===== src/rtl/pwm_pkg.sv =====
// Shared definitions for the PWM-side control blocks: duty width and ramp FSM states.
package pwm_pkg;

  localparam int PWM_WIDTH = 8;

  typedef enum logic [1:0] {
    IDLE = 2'd0,
    RAMP = 2'd1,
    DONE = 2'd2
  } ramp_state_t;

endpackage


===== src/rtl/pwm_ramp_ctrl_tick.sv =====
// Free-running PWM period counter with a decode of the last cycle of each period.
module pwm_period_tick #(
  parameter int WIDTH = 8
) (
  input  logic i_clk,
  input  logic i_rst_n,
  output logic o_period_end
);

  logic [WIDTH-1:0] r_cnt;

  always_ff @(posedge i_clk) begin
    if (!i_rst_n) r_cnt <= '0;
    else          r_cnt <= r_cnt + 1'b1;
  end

  assign o_period_end = (r_cnt == {WIDTH{1'b1}});

endmodule


===== src/rtl/pwm_ramp_ctrl.sv =====
// Duty-cycle sequencer for the pwm block: ramps duty toward a commanded target by at
// most one step per PWM period, with abort and a one-cycle done pulse.
//
// state | meaning
// IDLE  | waiting for a command, duty held
// RAMP  | stepping duty toward target on each period end
// DONE  | target reached, done pulse for one cycle
module pwm_ramp_ctrl
  import pwm_pkg::*;
#(
  parameter int WIDTH = PWM_WIDTH
) (
  input  logic             i_clk,
  input  logic             i_rst_n,
  input  logic             i_cmd_valid,
  output logic             o_cmd_ready,
  input  logic [WIDTH-1:0] i_cmd_target,
  input  logic [WIDTH-1:0] i_cmd_step,
  input  logic             i_abort,
  output logic [WIDTH-1:0] o_duty,
  output logic             o_period_end,
  output logic             o_busy,
  output logic             o_done
);

  ramp_state_t      r_state, w_state_nxt;
  logic [WIDTH-1:0] r_duty, w_duty_nxt;
  logic [WIDTH-1:0] r_tgt, r_stp;
  logic             w_load;
  logic             w_period_end;
  logic             w_up;
  logic [WIDTH:0]   w_diff;

  pwm_period_tick #(.WIDTH(WIDTH)) u_tick (
    .i_clk        (i_clk),
    .i_rst_n      (i_rst_n),
    .o_period_end (w_period_end)
  );

  assign w_up   = (r_tgt > r_duty);
  assign w_diff = w_up ? ({1'b0, r_tgt} - {1'b0, r_duty}) : ({1'b0, r_duty} - {1'b0, r_tgt});

  always_ff @(posedge i_clk) begin
    if (!i_rst_n) begin
      r_state <= IDLE;
      r_duty  <= '0;
      r_tgt   <= '0;
      r_stp   <= '0;
    end else begin
      r_state <= w_state_nxt;
      r_duty  <= w_duty_nxt;
      if (w_load) begin
        r_tgt <= i_cmd_target;
        r_stp <= i_cmd_step;
      end
    end
  end

  // A step strictly smaller than the remaining distance can never overshoot or wrap.
  always_comb begin
    w_state_nxt = r_state;
    w_duty_nxt  = r_duty;
    w_load      = 1'b0;
    case (r_state)
      IDLE: begin
        if (i_cmd_valid) begin
          w_load      = 1'b1;
          w_state_nxt = (i_cmd_target == r_duty) ? DONE : RAMP;
        end
      end
      RAMP: begin
        if (i_abort) begin
          w_state_nxt = IDLE;
        end else if (w_period_end) begin
          if ((r_stp == '0) || (w_diff <= {1'b0, r_stp})) begin
            w_duty_nxt  = r_tgt;
            w_state_nxt = DONE;
          end else begin
            w_duty_nxt = w_up ? (r_duty + r_stp) : (r_duty - r_stp);
          end
        end
      end
      DONE:    w_state_nxt = IDLE;
      default: w_state_nxt = IDLE;
    endcase
  end

  assign o_cmd_ready  = (r_state == IDLE);
  assign o_busy       = (r_state == RAMP);
  assign o_done       = (r_state == DONE);
  assign o_duty       = r_duty;
  assign o_period_end = w_period_end;

endmodule


===== config.mk =====
export PLATFORM = ihp-sg13g2
export DESIGN_NAME = pwm_ramp_ctrl
export DESIGN_NICKNAME = d
export VERILOG_FILES = /design/src/rtl/pwm_pkg.sv /design/src/rtl/pwm_ramp_ctrl_tick.sv /design/src/rtl/pwm_ramp_ctrl.sv
export SDC_FILE = /design/constraint.sdc
export NUM_CORES = 1
export LEC_CHECK = 0
export BUFFER_PORTS_ARGS = -buffer_cell sg13g2_buf_2
export CORE_MARGIN = 20
export CORE_UTILIZATION = 45
export DETAILED_ROUTE_END_ITERATION = 8
export PLACE_DENSITY = 0.66
export SETUP_SLACK_MARGIN = 0.3
export SYNTH_ARGS = -nofsm -noshare
export SYNTH_HDL_FRONTEND = slang
export SYNTH_SLANG_ARGS = --single-unit
export TNS_END_PERCENT = 5

===== constraint.sdc =====
create_clock -name i_clk -period 2.6 [get_ports i_clk]
set_input_delay 0.13 -clock i_clk [delete_from_list [all_inputs] [get_ports i_clk]]
set_output_delay 0.13 -clock i_clk [all_outputs]
set_load 0.01 [all_outputs]

* Word-level counts from Yosys, hierarchy flattened *
Index checks and enable logic that the tools add are counted.
Widths: inputs -> output; s select.

word-level totals
  ROM bits = 0
  memories kept = 0
  register bits after elaboration = 34
  input bits = 20
  bits in latches = 0
  RAM bits = 0
  logic and storage cells = 36
  output and inout bits = 12

cells by class
  reduce and logical (&&, ||, !) cells = 5
  multiplexer cells = 11
  bitwise operators = 1
  equal/unequal tests = 7
  $lt $le $gt $ge = 2
  $add $sub $neg = 5
  shift operators = 0
  $mul = 0
  divide/modulo/power cells = 0

operators by type and width
  kind                 count
  $sub 8x8->9          2
  $mux 8               2
  $mux 2               5
  $le 9x8->1           1
  $mux 9               1
  $add 8x1->8 const B  1
  $add 8x8->8          1
  $eq 8x8->1           1
  $eq 8x8->1 const B   1
  $gt 8x8->1           1
  $logic_not 8->1      1
  $sub 8x8->8          1
  $reduce_and 3->1     2
  $pmux 2 s2           1
  $ne 3x2->1 const B   1
  $ne 3x3->1 const B   1
  $eq 2x1->1 const B   1
  $eq 2x2->1 const B   1
  $logic_not 2->1      1
  $mux 1               2
  $ne 2x2->1 const B   1
  $logic_or 1x1->1     1
  $not 1->1            1

* Depth between registers and ports, before layout *
  depth in word-level cells = 8
  depth in mapped cells = 21
  mapped depth without buffers = 15

* Modules after synthesis *
Synthesis repeated with hierarchy kept, for this count alone.

unflattened totals
  cells, all modules = 477
  area total of the unflattened synthesis = 6,092.3 µm²

by module, submodules not included
  module           sequential area each (µm²)  area an instance (µm²)  cells an instance  instances
  pwm_ramp_ctrl    1,273.7                     5,424.6                 441                1
  pwm_period_tick  391.9                       667.7                   36                 1

* Worst setup path before layout *
No wires, ideal clock.

  path type = register to register
  from = register r_duty[1] (netlist: o_duty[1])
  to = register r_duty[7] (netlist: o_duty[7])
  arrival time = 2.320 ns
  path buffers = 5
  required time = 2.461 ns
  stages on the path, launching flop included = 21
  library setup time = 0.139 ns
  setup slack = 0.141 ns
  clock period less this slack = 2.459 ns
  path through = dfrbpq_1 > buf_16 > xor2_1 > nor4_2 > a21oi_2 > nand3_1 > buf_4 > and2_2 > buf_8 > a221oi_1 > buf_2 > nand3_1 > a21oi_2 > a22oi_1 > buf_4 > nand2b_1 > a221oi_1 > a22oi_1 > xnor2_1 > a21o_1 > a221oi_1

on the way
  cells in the longest elaborated chain, start to end = 5
  elaborated cells between the ends (all ways) = 10
  those cells by class = 4 x add/sub; 2 x order compare; 3 x mux; 1 x reduce/logical

RTL lines
  element                                    RTL line                                  source
  from (decl)                                pwm_ramp_ctrl.sv:27                       logic [WIDTH-1:0] r_duty, w_duty_nxt;
  from (signal assigned)                     pwm_ramp_ctrl.sv:51                       r_duty <= w_duty_nxt;
  $sub 8x8->9 or $gt 8x8->1 (tied branches)  pwm_ramp_ctrl.sv:41, pwm_ramp_ctrl.sv:40
  $mux 9                                     pwm_ramp_ctrl.sv:41                       assign w_diff = w_up ? ({1'b0, r_tgt} - {1'b0, r_duty}) : ({1'b0, r_duty} - {1'b0, r_tgt});
  $le 9x8->1                                 pwm_ramp_ctrl.sv:75                       if ((r_stp == '0) || (w_diff <= {1'b0, r_stp})) begin
  $logic_or 1x1->1                           pwm_ramp_ctrl.sv:75
  $mux 8 (*)                                 pwm_ramp_ctrl.sv:75

Mark *: on every way between the ends. The rest lies on a longest branch, timed or not.
A chain may end at the register's enable or synchronous reset.

* Worst setup path in the final report *
  from = register r_tgt[3]
  to = register r_duty[7] (netlist: o_duty[7])

on the way
  cells in the longest elaborated chain, start to end = 5
  elaborated cells between the ends (all ways) = 8
  those cells by class = 2 x add/sub; 2 x order compare; 3 x mux; 1 x reduce/logical

RTL lines
  element                                    RTL line                                  source
  from (decl)                                pwm_ramp_ctrl.sv:28                       logic [WIDTH-1:0] r_tgt, r_stp;
  from (signal assigned)                     pwm_ramp_ctrl.sv:53                       r_tgt <= i_cmd_target;
  $sub 8x8->9 or $gt 8x8->1 (tied branches)  pwm_ramp_ctrl.sv:41, pwm_ramp_ctrl.sv:40
  $mux 9                                     pwm_ramp_ctrl.sv:41
  $le 9x8->1                                 pwm_ramp_ctrl.sv:75
  $logic_or 1x1->1                           pwm_ramp_ctrl.sv:75
  $mux 8 (*)                                 pwm_ramp_ctrl.sv:75

Marked as above.

==> impl_metrics.sql <==
INSERT INTO impl_metrics (metric_group, metric, value, unit) VALUES
('synth', 'ys_types', '35', ''),
('pwr', 'share_comb_of_total_power', '0.321', ''),
('pwr', 'p_clk_frac', '0.178', ''),
('place', 'place.gp.congestion', '0.5107', ''),
('route', 'metal3RoutedLength', '5596', 'um'),
('sta', 'holdWs', '0.07890', 'ns'),
('cells_and_area', 'diodes', '0', ''),
('synth', 'post_synth_inst_count', '454', ''),
('route', 'dr_wl_metal4', '666', 'um'),
('critical_path', 'regToRegSetupSlack', '0.09', 'ns'),
('route', 'post-route-drc-count', '0', ''),
('floorplanning', 'initial_core_util', '0.4697', ''),
('critical_path', 'setup.worst_path.start_class', 'flop', ''),
('critical_path', 'cp_slowest_cell', 'sg13g2_dfrbpq_2', ''),
('pwr', 'peakVddDrop', '1968', 'uV'),
('synth', 'synth_area', '0.005857', 'mm^2'),
('grt', 'overflow', '0', ''),
('critical_path', 'crit_family', 'compound AO/OA/AOI/OAI gates', ''),
('route', 'num_vias', '3434', ''),
('clock_network', 'cts.reportedPaths.clkPinSlew', '0.04', 'ns'),
('place', 'hpwlAfterDp', '9934', 'um'),
('pwr', 'power.switching', '0.4041', 'mW'),
('route', 'maxUsedRoutingLayer', 'Metal4', ''),
('floorplanning', 'die_area', '0.02374', 'mm^2'),
('pwr', 'power-per-cell-area', '218.1', 'mW/mm^2'),
('place', 'placed_cell_count', '530', ''),
('place', 'place.port_buffers', '31', ''),
('clock_network', 'clockRootBuffer', 'sg13g2_buf_4', ''),
('synth', 'synth.yosys.seq_area_share', '0.2844', ''),
('pwr', 'p_total', '1.497', 'mW'),
('sta', 'slew_viol_final', '0', ''),
('floorplanning', 'num_io_pins', '32', ''),
('sta', 'totalNegativeSetupSlack', '0', 'ns'),
('clock_network', 'postCtsHoldBufs', '0', ''),
('route', 'drc_marker_count_from_the_first_detailed_route_iteration', '285', ''),
('sta', 'worst_slew_pin_slew', '0.2804', 'ns'),
('clock_network', 'cts_inserted_buffers', '9', ''),
('pwr', 'power.static_leakage', '374.1', 'nW'),
('clock_network', 'count_of_clock_tree_sinks', '34', ''),
('grt', 'grt_usage', '0.07217', ''),
('clock_network', 'htree_num_levels', '3', ''),
('run', 'max_cap_viol_count', '0', ''),
('route', 'drtAntennaViolNets', '0', ''),
('hold_path', 'worst_hold_path.num_cells', '3', ''),
('critical_path', 'critical_path.n_buffers_inverters', '5', ''),
('sta', 'timing.final.crit_share', '0.9657', ''),
('critical_path', 'worst-path-stages', '20', ''),
('floorplanning', 'tapCellCount', '0', ''),
('route', 'wl_per_cell', '22.10', 'um'),
('critical_path', 'crit_path_max_fanout', '6', ''),
('pwr', 'p_sw_frac', '0.2699', ''),
('route', 'post_drt_via_cell_ratio', '5.972', ''),
('outcome', 'outcome', 'finished clean', ''),
('sta', 'max_freq', '398.3', 'MHz'),
('cells_and_area', 'layout-area-overhead-vs-synth', '17.22', '%'),
('clock_network', 'tritoncts', 'built', ''),
('critical_path', 'crit_path_arrival_time', '2.59', 'ns'),
('critical_path', 'worst-r2r-cell-count', '20', ''),
('cells_and_area', 'post-route-cell-area', '0.006866', 'mm^2'),
('cells_and_area', 'fin_cells', '575', ''),
('cells_and_area', 'mostFrequentLayoutCell', 'sg13g2_buf_1', ''),
('grt', 'via_count_of_the_first_global_routing_pass', '3305', ''),
('sta', 'unrepaired_setup_endpoints_after_global_routing', 'yes', ''),
('pwr', 'share_seq_of_total_power', '0.502', ''),
('route', 'postRouteWirelength', '12710', 'um'),
('critical_path', 'crit_path_end_kind', 'flop', ''),
('cells_and_area', 'finish.net_count', '591', ''),
('cells_and_area', 'mostFrequentLayoutCells', 'sg13g2_buf_1 (66), sg13g2_nor2_1 (53), sg13g2_buf_2 (44)', ''),
('critical_path', 'max_stage_delay', '0.22', 'ns'),
('critical_path', 'timing.critical_path.cells', 'nor2b_1 > buf_2 > nor2_1 > a21oi_2 > nand3_1 > buf_2 > a221oi_1 > a22oi_1 > buf_2 > buf_1 > a21oi_2 > a21oi_2 > a22oi_1 > buf_2 > mux2_1 > nor2_2 > a22oi_1 > xnor2_1 > a21o_1 > a221oi_1', ''),
('sta', 'max-slew-margin-rel', '0.8882', '');
cell usage after synthesis (13+ instances only):
cell | count | area share
sg13g2_mux2_1 | 13 | 0.040
sg13g2_a21oi_1 | 47 | 0.073
sg13g2_dfrbpq_1 | 34 | 0.28
sg13g2_nand3_1 | 27 | 0.042
sg13g2_nor2b_1 | 13 | 0.020
sg13g2_nand2b_1 | 14 | 0.022
sg13g2_nor2_1 | 54 | 0.067
sg13g2_xnor2_1 | 28 | 0.069
sg13g2_nand2_1 | 45 | 0.056
sg13g2_inv_1 | 16 | 0.015
sg13g2_a21o_1 | 14 | 0.030
sg13g2_o21ai_1 | 27 | 0.042
sg13g2_buf_1 | 21 | 0.026
layer usage:
| metal | vias to the layer above | GRT usage |
|---|---|---|
| Metal1 | 1783 | - |
| Metal2 | 1537 | 0.1812 |
| Metal3 | 114 | 0.1152 |
| Metal4 | 0 | 0.0001936 |
| Metal5 | - | 0 |
cell type report:
cell class	instances	area [um^2]
Sequential cell	34	1687
Tie cell	34	246.8
Timing Repair Buffer	112	925.3
Fill cell	748	5605
Clock buffer	9	130.6
Clock inverter	6	32.66
Multi-Input combinational cell	364	3752
Inverter	16	90.72
cells by family after synthesis:
logic type / synth area share
AND/OR/NAND/NOR: 0.2949
AO/OA/AOI/OAI: 0.2001
buffers and inverters: 0.08737
XOR/XNOR: 0.09170
flip-flops: 0.2844
multiplexers: 0.04028
other: 0.001239
path summary, 6_finish.rpt:
path,end,startpoint
min reg2reg,u_tick.r_cnt[0],u_tick.r_cnt[0]
min,r_stp[3],i_cmd_step[3]
max reg2reg,o_duty[7],r_tgt[3]
max,o_duty[7],r_tgt[3]
worst reg2reg max path: stages (launching register included):
cell,delay (ns)
sg13g2_dfrbpq_2,0.22
sg13g2_nor2b_1,0.13
sg13g2_buf_2,0.11
sg13g2_nor2_1,0.06
sg13g2_a21oi_2,0.07
sg13g2_nand3_1,0.13
sg13g2_buf_2,0.12
sg13g2_a221oi_1,0.14
sg13g2_a22oi_1,0.14
sg13g2_buf_2,0.12
sg13g2_buf_1,0.08
sg13g2_a21oi_2,0.07
sg13g2_a21oi_2,0.04
sg13g2_a22oi_1,0.09
sg13g2_buf_2,0.12
sg13g2_mux2_1,0.17
sg13g2_nor2_2,0.05
sg13g2_a22oi_1,0.10
sg13g2_xnor2_1,0.13
sg13g2_a21o_1,0.12
sg13g2_a221oi_1,0.14
sequential cells by signal, indices dropped and copies added, names as in the netlist:
name          flops
r_stp             8
r_tgt             8
u_tick.r_cnt      8
o_duty            8
r_state           2
power groups by stage:
stage	clock network (mW)	logic, mW	registers [mW]
floorplan	0	0.349	0.745
global route	0.297	0.520	0.753
CTS	0.273	0.445	0.749
detailed placement	0	0.412	0.756
global placement	0	0.406	0.755
finish	0.266	0.480	0.751
per-stage QoR:
stage,utilization,worst slack [ns]
after floorplan,-,0.1981
after global placement,0.5075,-0.04108
after detailed placement,0.5075,-0.06468
after CTS,0.5380,0.1061
after global routing,0.5506,-0.1295
final,0.5506,0.08929
what timing repair did:
action	in CTS	in global routing
setup buffers	19	11
resized for setup	23	19
setup endpoints to repair	10	10
pin swaps	21	25
Power figures use the tool's default switching activity.
